$ cat config.mk
export PLATFORM = asap7
export DESIGN_NAME = ni_inject
export DESIGN_NICKNAME = d
export VERILOG_FILES = /design/src/rtl/ni_inject_pkg.sv /design/src/rtl/ni_vcsel.sv /design/src/rtl/ni_inject.sv
export SDC_FILE = /design/constraint.sdc
export NUM_CORES = 1
export LEC_CHECK = 0
export BUFFER_PORTS_ARGS = -buffer_cell BUFx2_ASAP7_75t_R
export CAP_MARGIN = 20
export CORE_UTILIZATION = 53
export CORNER = TC
export DETAILED_ROUTE_END_ITERATION = 7
export GPL_TIMING_DRIVEN = 1
export PLACE_DENSITY = 0.81
export REMOVE_ABC_BUFFERS = 1
export SLEW_MARGIN = 20
export SYNTH_ARGS = -nofsm -noshare
export SYNTH_HDL_FRONTEND = slang
export SYNTH_HIERARCHICAL = 1
export SYNTH_MINIMUM_KEEP_SIZE = 0
export SYNTH_SLANG_ARGS = --single-unit
$ cat constraint.sdc
# times in ps, capacitances in fF
create_clock -name clk -period 335 [get_ports clk]
set_input_delay 16.75 -clock clk [delete_from_list [all_inputs] [get_ports clk]]
set_output_delay 16.75 -clock clk [all_outputs]
set_load 5 [all_outputs]
$ cat src/rtl/ni_inject_pkg.sv
// Shared definitions for the network-interface packet injector: flit type codes,
// head-flit field positions and the injector state encoding.
package ni_inject_pkg;

    localparam int DATAW  = 32;
    localparam int TYPEW  = 3;
    localparam int ARRAYW = 4;
    localparam int LENW   = 8;
    localparam int VCH    = 2;
    localparam int FLITW  = TYPEW + DATAW;

    localparam logic [TYPEW-1:0] FT_NONE     = 3'd0;
    localparam logic [TYPEW-1:0] FT_HEAD     = 3'd1;
    localparam logic [TYPEW-1:0] FT_BODY     = 3'd2;
    localparam logic [TYPEW-1:0] FT_TAIL     = 3'd3;
    localparam logic [TYPEW-1:0] FT_HEADTAIL = 3'd4;

    // Head flit payload layout
    localparam int DST_LSB = 0;
    localparam int DST_MSB = 7;
    localparam int VCH_POS = 8;
    localparam int SRC_LSB = 9;
    localparam int SRC_MSB = 16;
    localparam int LEN_LSB = 17;
    localparam int LEN_MSB = 24;

    typedef enum logic [1:0] {
        ST_IDLE = 2'd0,
        ST_HEAD = 2'd1,
        ST_PLD  = 2'd2
    } state_e;

    function automatic logic [FLITW-1:0] mk_flit(input logic [TYPEW-1:0] t,
                                                 input logic [DATAW-1:0] d);
        return {t, d};
    endfunction

endpackage

$ cat src/rtl/ni_vcsel.sv
// Round-robin input-VC picker: prefers the VC at the rr pointer, falls back to the
// other VC, and moves the pointer past the chosen VC when a head is issued.
module ni_vcsel
    import ni_inject_pkg::*;
(
    input  logic           clk,
    input  logic           rst_,
    input  logic [VCH-1:0] irdy,
    input  logic           advance,
    output logic           vc,
    output logic           found
);

    logic rr_q;
    logic rr_d;

    always_comb begin
        vc    = rr_q;
        found = 1'b0;
        rr_d  = rr_q;
        if (irdy[rr_q]) begin
            found = 1'b1;
        end else if (irdy[~rr_q]) begin
            vc    = ~rr_q;
            found = 1'b1;
        end
        if (advance && found) begin
            rr_d = vc + 1'b1;
        end
    end

    always_ff @(posedge clk or negedge rst_) begin
        if (!rst_) begin
            rr_q <= 1'b0;
        end else begin
            rr_q <= rr_d;
        end
    end

endmodule

$ cat src/rtl/ni_inject.sv
// Packet injector: segments a descriptor plus payload stream into HEAD/BODY/TAIL
// (or HEADTAIL) flits and drives them onto one router input channel, one VC per packet.
module ni_inject
    import ni_inject_pkg::*;
(
    input  logic                clk,
    input  logic                rst_,
    input  logic [ARRAYW-1:0]   my_xpos,
    input  logic [ARRAYW-1:0]   my_ypos,
    input  logic                pkt_valid,
    output logic                pkt_ready,
    input  logic [2*ARRAYW-1:0] pkt_dst,
    input  logic [LENW-1:0]     pkt_len,
    input  logic                pld_valid,
    input  logic [DATAW-1:0]    pld_data,
    output logic                pld_ready,
    output logic [FLITW-1:0]    odata,
    output logic                ovalid,
    output logic                ovch,
    input  logic [VCH-1:0]      irdy,
    output logic                busy,
    output logic [15:0]         flit_cnt,
    output state_e              dbg_state
);

    state_e                state_q, state_d;
    logic [2*ARRAYW-1:0]   dst_q, dst_d;
    logic [LENW-1:0]       len_q, len_d;
    logic [LENW-1:0]       rem_q, rem_d;
    logic                  vc_q, vc_d;
    logic [FLITW-1:0]      odata_q, odata_d;
    logic                  ovalid_q, ovalid_d;
    logic                  ovch_q, ovch_d;
    logic [15:0]           cnt_q, cnt_d;
    logic                  pkt_ready_q, pkt_ready_d;
    logic [DATAW-1:0]      head_w;
    logic                  sel_vc;
    logic                  sel_found;
    logic                  advance;

    ni_vcsel u_vcsel (
        .clk     (clk),
        .rst_    (rst_),
        .irdy    (irdy),
        .advance (advance),
        .vc      (sel_vc),
        .found   (sel_found)
    );

    always_comb begin
        state_d   = state_q;
        dst_d     = dst_q;
        len_d     = len_q;
        rem_d     = rem_q;
        vc_d      = vc_q;
        odata_d   = '0;
        ovalid_d  = 1'b0;
        ovch_d    = ovch_q;
        cnt_d     = cnt_q;
        pld_ready = 1'b0;
        advance   = 1'b0;

        head_w                   = '0;
        head_w[DST_MSB:DST_LSB]  = dst_q;
        head_w[VCH_POS]          = sel_vc;
        head_w[SRC_MSB:SRC_LSB]  = {my_ypos, my_xpos};
        head_w[LEN_MSB:LEN_LSB]  = len_q;

        case (state_q)
            ST_IDLE: begin
                if (pkt_valid && pkt_ready_q) begin
                    dst_d   = pkt_dst;
                    len_d   = pkt_len;
                    state_d = ST_HEAD;
                end
            end
            ST_HEAD: begin
                if (sel_found) begin
                    advance  = 1'b1;
                    vc_d     = sel_vc;
                    ovalid_d = 1'b1;
                    ovch_d   = sel_vc;
                    rem_d    = len_q;
                    if (len_q == '0) begin
                        odata_d = mk_flit(FT_HEADTAIL, head_w);
                        state_d = ST_IDLE;
                    end else begin
                        odata_d = mk_flit(FT_HEAD, head_w);
                        state_d = ST_PLD;
                    end
                end
            end
            ST_PLD: begin
                // The VC is locked for the packet; the other VC's ready is ignored.
                pld_ready = irdy[vc_q];
                if (pld_valid && irdy[vc_q]) begin
                    ovalid_d = 1'b1;
                    ovch_d   = vc_q;
                    rem_d    = rem_q - LENW'(1);
                    if (rem_q == LENW'(1)) begin
                        odata_d = mk_flit(FT_TAIL, pld_data);
                        state_d = ST_IDLE;
                    end else begin
                        odata_d = mk_flit(FT_BODY, pld_data);
                    end
                end
            end
            default: state_d = ST_IDLE;
        endcase

        if (ovalid_d) begin
            cnt_d = cnt_q + 16'd1;
        end
        pkt_ready_d = (state_d == ST_IDLE);
    end

    always_ff @(posedge clk or negedge rst_) begin
        if (!rst_) begin
            state_q     <= ST_IDLE;
            dst_q       <= '0;
            len_q       <= '0;
            rem_q       <= '0;
            vc_q        <= 1'b0;
            odata_q     <= '0;
            ovalid_q    <= 1'b0;
            ovch_q      <= 1'b0;
            cnt_q       <= '0;
            pkt_ready_q <= 1'b0;
        end else begin
            state_q     <= state_d;
            dst_q       <= dst_d;
            len_q       <= len_d;
            rem_q       <= rem_d;
            vc_q        <= vc_d;
            odata_q     <= odata_d;
            ovalid_q    <= ovalid_d;
            ovch_q      <= ovch_d;
            cnt_q       <= cnt_d;
            pkt_ready_q <= pkt_ready_d;
        end
    end

    assign pkt_ready = pkt_ready_q;
    assign odata     = odata_q;
    assign ovalid    = ovalid_q;
    assign ovch      = ovch_q;
    assign flit_cnt  = cnt_q;
    assign busy      = (state_q != ST_IDLE);
    assign dbg_state = state_q;

endmodule

==> flow_summary.toml, run 1 <==
[status]
run_status = "completed"

[logic_synthesis]
netlist.top_cell.by_area = "DFFASRHQNx1_ASAP7_75t_R"
synth_seq_cells = 82
fraction_of_registers_with_async_set_reset = 1.00
syn_area_um2 = 54.5
syn_area_per_cell_um2 = 0.154
synth_cells = 353
synth.top_cells.by_area = "DFFASRHQNx1_ASAP7_75t_R 57%, INVx1_ASAP7_75t_R 6.3%, AO32x1_ASAP7_75t_R 6.2%"
yosysTopAreaCellShare = 0.570
netlist-cell-type-count = 35
synthesis.yosys.warnings = 33
synth-seq-area-share = 0.570
ys.flop_type = "DFFASRHQNx1_ASAP7_75t_R"

[grt]
overflow = 0
global_route_wire_length_before_repair_um = 2050
grt_most_used_layer = "M3"
m3_usage = 0.242
grt.m4_usage = 0.0293
grt_use_total = 0.107
grtUsagem2 = 0.208
vias_in_the_first_global_route = 4520
grt_max_degree = 55

[cells_and_area]
nets = 780
commonest_cells_after_routing_fill_and_taps_aside = "302 x BUFx2_ASAP7_75t_R, 82 x DFFASRHQNx1_ASAP7_75t_R, 82 x TIEHIx1_ASAP7_75t_R"
mostFrequentLayoutCell = "BUFx2_ASAP7_75t_R"
antenna_cells = 0
area.growth.synth_to_final_pct = 49.2
stdcell_area_um2 = 81.3
drive_gt1_frac = 0.479

[setup_path]
critical_path.endpoint_type = "output pin"
crit_arrival_ps = 301
cpMaxStageDelayCell = "DFFASRHQNx1_ASAP7_75t_R"
crit_top_cell = "AND2x2_ASAP7_75t_R"
path_class = "register to output pin"
start_kind = "register"
worst_path_dominant_cell_family = "flip-flops"
timing.critical_path.fanout_max = 36
worstPathBufferInverterCount = 2
crit_chain = "AND2x2, AO21x1, BUFx3, AND2x2, BUFx2"
critical-path-max-stage-delay_ps = 74
worst_ep_required_time_ps = 318

[clock_network]
clock_latency_ps = 69
cts_tree = "done"
htree_levels = 3
clock_tree.buffer_depth = 2
cts-root-buf = "BUFx2_ASAP7_75t_R"
numClockSinks = 82
cts.clk_slew.worst_paths_ps = 45
ctsResizeCount = 0
cts-buffers-inserted = 9

[floorplanning]
num_io_pins = 120
chipHeight_um = 12.1
start_util = 0.541
die_ar_um2 = 147
placement_rows = 37
die_w_um = 12.1
core_footprint_um2 = 101

[sta]
timing.final.setup_violations = 0
fin_skew_ps = 9.03
final-max-slew-violation-count = 0
final_hold_viol_count = 0
tns_ps = 0
max_slew_margin = 0.614
fmax_ghz = 3.15
post-route-min-period_ps = 318
timing_worst_slew_pin_value_ps = 124
rsz0062_at_grt = "false"
final.period_utilization = 0.949

[placement]
place.gp.congestion = 0.548
post_dp_cell_area_um2 = 67.6
detailed_place_hpwl_um = 789
port_buffers = 119

[routing]
detailroute.via_count = 4851
antenna_violating_nets_post_route = 0
detail_route.first_pass.iterations = 4
drtIter0Drc = 109
route.detailed.vias_per_inst = 6.09
route.final.wire_length_um = 1400
drt_drc_violations_left = 0
avgRoutedWirePerCell_um = 1.75

[power]
vdd_ir_drop_max_mv = 4.75
cellPowerDensity_nw_per_um2 = 14100
total_leakage_power_nw = 58.0

[job]
cap_viol_max_count = 0

[min_path]
timing.hold.worst.class = "input pin to register"
-- report_power, final --
part	switching (mW)	internal (mW)	total (mW)
registers	0.0843	0.352	0.436
logic	0.312	0.256	0.568
clock network	0.103	0.0415	0.144
-- synthesized netlist by cell type, types with 3 or more instances --
master                   number
INVx1_ASAP7_75t_R            79
AOI21x1_ASAP7_75t_R           6
OR4x1_ASAP7_75t_R             6
NOR2x1_ASAP7_75t_R           17
OR3x1_ASAP7_75t_R             5
AND2x2_ASAP7_75t_R            5
XNOR2x2_ASAP7_75t_R          11
AOI22x1_ASAP7_75t_R           3
OR5x1_ASAP7_75t_R             6
AO21x1_ASAP7_75t_R           27
BUFx3_ASAP7_75t_R             5
OA211x2_ASAP7_75t_R           3
AND3x1_ASAP7_75t_R           13
BUFx2_ASAP7_75t_R            16
AND4x1_ASAP7_75t_R            5
OR2x2_ASAP7_75t_R             3
AO32x1_ASAP7_75t_R           29
NAND2x1_ASAP7_75t_R           7
XNOR2x1_ASAP7_75t_R           4
DFFASRHQNx1_ASAP7_75t_R      82
-- sequential cells by signal, indices dropped and copies added (netlist names) --
register and flops:
odata 35, flit_cnt 16, dst_q 8, len_q 8, rem_q 8, dbg_state 2
ovalid 1, ovch 1, pkt_ready 1, u_vcsel/rr_q 1, vc_q 1
-- final timing paths --
kind                         startpoint          end  slack, ps  depth (start not counted)
setup / recovery                   vc_q    pld_ready         17                          5
hold / removal             pld_data[27]    odata[27]          4                          5
setup reg to reg           dbg_state[0]  flit_cnt[4]         31                          6
hold reg to reg                    ovch         ovch         57                          1
max in group asynchronous          rst_  flit_cnt[4]        265                          5
min in group asynchronous          rst_    odata[11]          9                          5
-- metrics by stage --
stage | hold WS (ps) | setup slack, ps | std cells | power [mW] | util
after global routing | -1.90 | 3.28 | 797 | 1.18 | 0.806
after detailed placement | 35.7 | 45.2 | 609 | 0.911 | 0.670
final | 3.98 | 17.1 | 797 | 1.15 | 0.806
after CTS | -36.3 | 7.88 | 751 | 1.11 | 0.773
after global placement | 35.4 | 49.5 | 609 | 0.903 | 0.670
after floorplan | -4.41 | -101 | 410 | 0.788 | -
-- logic make-up (layout without fill, tap and decap cells) --
| group | count (synthesis) | after routing | synth area share |
|---|---|---|---|
| other | 2 | 82 | 0.00160 |
| xor gates and xnor gates | 15 | 15 | 0.0452 |
| buffers and inverters | 104 | 394 | 0.100 |
| and+or+nand+nor | 74 | 74 | 0.132 |
| adders and majority gates | 1 | 1 | 0.00241 |
| AOI/OAI and AO/OA | 75 | 75 | 0.148 |
| DFF | 82 | 82 | 0.570 |
-- layer usage --
layer,wire [um],part of all wire
M2,401,0.29
M3,775,0.56
M4,145,0.10
M5,71,0.051
M6,2,0.0014
M7,0,0
-- worst register-to-register path: stages (launching register included) --
cell and delay [ps]:
DFFASRHQNx1_ASAP7_75t_R 98, INVx3_ASAP7_75t_R 21, AND3x4_ASAP7_75t_R 31, AOI21x1_ASAP7_75t_R 11, BUFx3_ASAP7_75t_R 37, OR5x1_ASAP7_75t_R 57
XNOR2x2_ASAP7_75t_R 31
-- cell type report --
cell class / instances / area, um2
Clock buffer: 12 / 0.875
Clock inverter: 4 / 0.335
Fill cell: 407 / 19.5
Inverter: 81 / 3.60
Multi-Input combinational cell: 165 / 17.9
Sequential cell: 82 / 31.1
Tap cell: 74 / 2.16
Tie cell: 82 / 3.59
Timing Repair Buffer: 297 / 21.8
-- repair_timing --
action / CTS / global route
endpoints found under the hold margin: 79 / 21
setup buffers: 0 / 1
setup endpoints to repair: 0 / 1
hold buffers: 126 / 45
No activity file was read; power rests on OpenSTA's default activity.
==> run 2: changes to the inputs <==
- GPL_TIMING_DRIVEN: 1 -> 0
==> run 2 against run 1 <==
- sequential power shrank 0.9%
- combinational power up 7.9%
- critical path depth up 1
- power grew 5.7%
- first-iteration DRC count shrank 1.8%
- worst hold slack worse by 0.53 ps
- register-to-register slack worse by 29 ps
- via count grew 6.5%
- clock power grew 17%
- clock skew fell by 1.7 ps
- wire length is 18% higher
- final cell count is 0.88% higher
- critical path type is now register to register
==> flow_summary.toml, run 2 (same netlist as run 1, synthesis figures left out) <==
[cells_and_area]
multi_input_comb_area_um2 = 18.1
drive_gt1_frac = 0.484
filler_cell_count = 380
mostFrequentLayoutCell = "BUFx2_ASAP7_75t_R"
final_util = 0.822
largest_reg_flops = 35
final-seq-area_um2 = 31.1
area.growth.synth_to_final_pct = 52.0
nets = 787
commonest_cells_after_routing_fill_and_taps_aside = "297 x BUFx2_ASAP7_75t_R, 82 x DFFASRHQNx1_ASAP7_75t_R, 82 x TIEHIx1_ASAP7_75t_R"
antenna_cells = 0

[power]
vdd_ir_drop_max_mv = 5.26
share_clk_of_total_power = 0.139
internal_power_mw = 0.684
cellPowerDensity_nw_per_um2 = 14600
power_switching_mw = 0.529
power.share.sequential = 0.356
total_leakage_power_nw = 60.7
p_comb_frac = 0.505
power.total_mw = 1.21
power.share.switching = 0.436

[clock_network]
cts-buffers-inserted = 9
clock_tree.buffer_depth = 2
clock_latency_ps = 70
cts-root-buf = "BUFx2_ASAP7_75t_R"
cts.clk_slew.worst_paths_ps = 45
numClockSinks = 82
cts_tree = "done"
htree_levels = 3

[floorplanning]
placement_rows = 37
start_util = 0.541
die_w_um = 12.1
num_io_pins = 120
die_ar_um2 = 147
core_footprint_um2 = 101
chipHeight_um = 12.1

[setup_path]
worst_path_dominant_cell_family = "simple AND/OR/NAND/NOR gates"
crit_chain = "INVx3, AND3x4, AOI21x1, BUFx3, OR5x1, XNOR2x2"
worstPathBufferInverterCount = 2
cpMaxStageDelayCell = "DFFASRHQNx1_ASAP7_75t_R"
critical-path-max-stage-delay_ps = 78
timing.critical_path.fanout_max = 36
worst_ep_required_time_ps = 387
critical_path.endpoint_type = "register"
crit_arrival_ps = 384
path_class = "register to register"
start_kind = "register"

[sta]
max_slew_margin = 0.576
fin_skew_ps = 7.38
final-max-slew-violation-count = 0
post-route-min-period_ps = 332
timing.final.setup_violations = 0
timing_worst_slew_pin_value_ps = 136
final.period_utilization = 0.992
setup_ws_ps = 2.65
fmax_ghz = 3.01
final_hold_viol_count = 0
rsz0062_at_grt = "false"

[placement]
port_buffers = 119
place.gp.congestion = 0.537
detailed_place_hpwl_um = 802
placement.setup.worst_slack_ps = -193

[routing]
detail_route.first_pass.iterations = 4
drtIter0Drc = 107
routed-wl-m4_um = 192
m3RoutedLength_um = 881
avgRoutedWirePerCell_um = 2.05
antenna_violating_nets_post_route = 0
drt-m2-wl_um = 458
drt_drc_violations_left = 0
detailroute.via_count = 5164
route.final.wire_length_um = 1650
route.detailed.vias_per_inst = 6.42

[job]
cap_viol_max_count = 0

[grt]
vias_in_the_first_global_route = 4791
grt_max_degree = 39
grt_use_total = 0.121
global_route_wire_length_before_repair_um = 2290
overflow = 0

[status]
run_status = "completed"

[min_path]
timing.hold.worst.class = "input pin to register"
==> run 2: cell types whose count changed in the layout (fill, tap and decap cells not counted) <==
cell	delta
INVx2_ASAP7_75t_R	+1
BUFx10_ASAP7_75t_R	+2
AO21x2_ASAP7_75t_R	+1
AOI21x1_ASAP7_75t_R	+1
INVx1_ASAP7_75t_R	-1
INVx4_ASAP7_75t_R	+1
BUFx3_ASAP7_75t_R	+3
BUFx2_ASAP7_75t_R	-5
BUFx6f_ASAP7_75t_R	+2
BUFx16f_ASAP7_75t_R	+2
==> run 2: what timing repair did <==
action	in CTS	in global routing
setup buffers	2	7
pin swaps	1	1
endpoints found under the hold margin	133	18
endpoints found under the setup margin	27	20
cloned	1	1
hold buffers	127	43
resized for setup	2	0
==> run 2: layout make-up <==
type,instances,area share
repair buffers,302,0.276
flip-flops and latches,82,0.375
inverters,81,0.0436
multi-input cells,167,0.218
tie cells,82,0.0433
clock inverters,5,0.00510
clock buffers,11,0.0128
well taps,74,0.0260
==> run 2: power by group through the flow <==
| stage | Sequential, mW | Clock (mW) | Combinational (mW) |
|---|---|---|---|
| 2_1_floorplan | 0.430 | 0 | 0.359 |
| 3_3_place_gp | 0.439 | 0 | 0.456 |
| 3_5_place_dp | 0.441 | 0 | 0.469 |
| 4_1_cts | 0.431 | 0.164 | 0.547 |
| 5_1_grt | 0.436 | 0.176 | 0.633 |
| 6_report | 0.432 | 0.168 | 0.613 |
==> run 2: stage by stage <==
stage	cell area (um2)	std cells	TNS [ps]	hold slack, ps
floorplan	56.2	410	-1236	-4.41
global placement	67.0	603	-3247	35.5
detailed placement	67.9	607	-3313	21.7
CTS	79.0	753	0	-36.5
global route	82.9	804	0	0.0466
finish	82.9	804	0	3.45
==> run 2: per-layer routing <==
| layer | up-vias | part of all wire | GRT usage |
|---|---|---|---|
| M7 | - | 0.0012 | 0 |
| M5 | 4 | 0.067 | 0.0598 |
| M6 | 2 | 0 | 0 |
| M2 | 2703 | 0.28 | 0.238 |
| M3 | 514 | 0.53 | 0.267 |
| M4 | 114 | 0.12 | 0.0255 |
| M1 | 1827 | - | - |
==> run 2: path summary, 6_finish.rpt <==
path / from / to / cells after the start / slack, ps
max: dbg_state[1] / flit_cnt[4] / 6 / 3
max reg2reg: dbg_state[1] / flit_cnt[4] / 6 / 3
min in group asynchronous: rst_ / odata[6] / 5 / 10
max in group asynchronous: rst_ / flit_cnt[4] / 6 / 239
min reg2reg: ovch / ovch / 1 / 56
min: pld_data[30] / odata[30] / 5 / 3
==> run 2: tightest hold or removal path, stage by stage <==
cell and delay, ps:
BUFx2_ASAP7_75t_R 15, BUFx2_ASAP7_75t_R 17, BUFx2_ASAP7_75t_R 17, AND3x1_ASAP7_75t_R 14
BUFx2_ASAP7_75t_R 17
==> run 3: changes to the inputs <==
- ABC_AREA: unset -> 1
- CORE_UTILIZATION: 53 -> 54
- PLACE_DENSITY: 0.81 -> 0.82
==> run 3 against run 2 <==
- maximum frequency increased by 2.7%
- worst hold slack improved by 0.83 ps
- combinational power increased by 11%
- critical path type unchanged
- utilization decreased by 0.34 points
- critical endpoint is now rem_q[1]
- cell area increased by 4.5%
- sequential power increased by 2%
- synthesized area increased by 6.4%
==> flow_summary.toml, run 3 <==
[cells_and_area]
filler_cell_count = 424
nets = 826
commonest_cells_after_routing_fill_and_taps_aside = "297 x BUFx2_ASAP7_75t_R, 82 x DFFASRHQNx1_ASAP7_75t_R, 82 x TIEHIx1_ASAP7_75t_R"
area.growth.synth_to_final_pct = 49.2
stdcell_area_um2 = 86.6
final_util = 0.818
final-seq-area_um2 = 31.1
largest_reg_flops = 35
post_layout_nonfiller_instances = 845
antenna_cells = 0
mostFrequentLayoutCell = "BUFx2_ASAP7_75t_R"
multi_input_comb_area_um2 = 21.8
drive_gt1_frac = 0.484

[setup_path]
worstPathBufferInverterCount = 1
worst_path_dominant_cell_family = "simple AND/OR/NAND/NOR gates"
crit_arrival_ps = 378
start_kind = "register"
cpMaxStageDelayCell = "DFFASRHQNx1_ASAP7_75t_R"
crit_chain = "INVx4, AND3x2, NOR2x2, AOI21x1, OA21x2"
path_class = "register to register"
critical-path-max-stage-delay_ps = 87
critical_path.endpoint_type = "register"
timing.critical_path.fanout_max = 32
worst_ep_required_time_ps = 389

[placement]
post_dp_cell_area_um2 = 72.1
port_buffers = 119
placement.setup.worst_slack_ps = -75.1
placedCellCount = 655
place.gp.congestion = 0.553
detailed_place_hpwl_um = 821

[routing]
antenna_violating_nets_post_route = 0
drt_drc_violations_left = 0
detail_route.first_pass.iterations = 4
detailroute.via_count = 5137
route.final.wire_length_um = 1520
avgRoutedWirePerCell_um = 1.79
route.detailed.vias_per_inst = 6.08
drtIter0Drc = 94

[clock_network]
cts.clk_slew.worst_paths_ps = 53
numClockSinks = 82
htree_levels = 3
cts_tree = "done"
clock_latency_ps = 73
cts-root-buf = "BUFx2_ASAP7_75t_R"
clock_tree.buffer_depth = 2
cts-buffers-inserted = 9

[logic_synthesis]
synth-seq-area-share = 0.536
fraction_of_registers_with_async_set_reset = 1.00
synth.top_cells.by_area = "DFFASRHQNx1_ASAP7_75t_R 54%, INVx1_ASAP7_75t_R 6.1%, AO21x1_ASAP7_75t_R 5.6%"
netlist-cell-type-count = 31
synth_cells = 392
synthesis.yosys.warnings = 33
yosysTopAreaCellShare = 0.536
netlist.top_cell.by_area = "DFFASRHQNx1_ASAP7_75t_R"
synth_seq_cells = 82
post_synth_most_frequent_cells = "82 x DFFASRHQNx1_ASAP7_75t_R, 81 x INVx1_ASAP7_75t_R, 37 x AO21x1_ASAP7_75t_R"
syn_area_per_cell_um2 = 0.148
syn_area_um2 = 58.0
yosysMostFrequentCell = "DFFASRHQNx1_ASAP7_75t_R"
ys.flop_type = "DFFASRHQNx1_ASAP7_75t_R"

[power]
cellPowerDensity_nw_per_um2 = 14800
power.total_mw = 1.29
total_leakage_power_nw = 63.6
vdd_ir_drop_max_mv = 5.61

[sta]
final.period_utilization = 0.966
tns_ps = 0
setup_ws_ps = 11.4
fin_skew_ps = 9.86
rsz0062_at_grt = "false"
final_hold_viol_count = 0
fmax_ghz = 3.09
timing.final.setup_violations = 0
post-route-min-period_ps = 324
timing_worst_slew_pin_value_ps = 125
max_slew_margin = 0.608
final-max-slew-violation-count = 0
fin_worst_hold_slack_ps = 4.28

[floorplanning]
die_ar_um2 = 153
start_util = 0.548
core_footprint_um2 = 106
die_w_um = 12.4
chipHeight_um = 12.4
num_io_pins = 120
placement_rows = 38

[job]
cap_viol_max_count = 0

[min_path]
timing.hold.worst.class = "input pin to register"

[grt]
global_route_wire_length_before_repair_um = 2290
grt_max_degree = 36
overflow = 0
grt_use_total = 0.118
vias_in_the_first_global_route = 4853

[status]
run_status = "completed"
==> run 3: layout make-up <==
class	instances	area share
multi-input cells	207	0.252
clock inverters	6	0.00909
repair buffers	296	0.258
well taps	76	0.0256
inverters	86	0.0449
tie cells	82	0.0414
flip-flops and latches	82	0.359
clock buffers	10	0.00993
==> run 3: final timing paths <==
path / cells after the start / to / slack (ps) / start
worst min register to register: 1 / rem_q[7] / 64 / rem_q[7]
worst max-delay path: 5 / rem_q[1] / 11 / dbg_state[0]
min in group asynchronous: 5 / rem_q[0] / 11 / rst_
worst max register to register: 5 / rem_q[1] / 11 / dbg_state[0]
worst min-delay path: 5 / odata[14] / 4 / my_ypos[1]
max in group asynchronous: 6 / u_vcsel/rr_q / 236 / rst_
==> run 3: where the power goes <==
group	leakage (nW)	total, mW	switching (mW)	internal, mW
Combinational	49.1	0.679	0.375	0.305
Clock	1.63	0.164	0.114	0.0499
Sequential	12.9	0.442	0.0781	0.363
==> run 3: worst register-to-register path: stages (launching register included) <==
cell and delay (ps):
DFFASRHQNx1_ASAP7_75t_R 87, INVx4_ASAP7_75t_R 18, AND3x2_ASAP7_75t_R 81, NOR2x2_ASAP7_75t_R 58, AOI21x1_ASAP7_75t_R 35, OA21x2_ASAP7_75t_R 28
==> run 3: kinds of logic (layout without fill, tap and decap cells) <==
logic type,count (synthesis),count (layout),share of synthesized area
buf+inv,103,398,0.0922
simple gates,102,103,0.170
compound gates,86,87,0.154
flops,82,82,0.536
xor+xnor,16,16,0.0445
other cells,2,82,0.00151
fa+ha+maj,1,1,0.00226
==> run 3: routing by layer <==
layer	track usage	wire length (um)	vias to the layer above
M7	0	0	-
M4	0.0429	212	84
M5	0.0422	72	0
M3	0.264	816	476
M6	0	0	0
M2	0.227	413	2674
M1	-	-	1903
==> run 3: timing repair <==
action	in CTS	in global routing
gates resized for setup	4	0
setup buffers	0	2
endpoints found under the hold margin	132	15
setup endpoints to repair	28	5
cloned	2	0
hold buffers	136	34
pin swaps	1	0
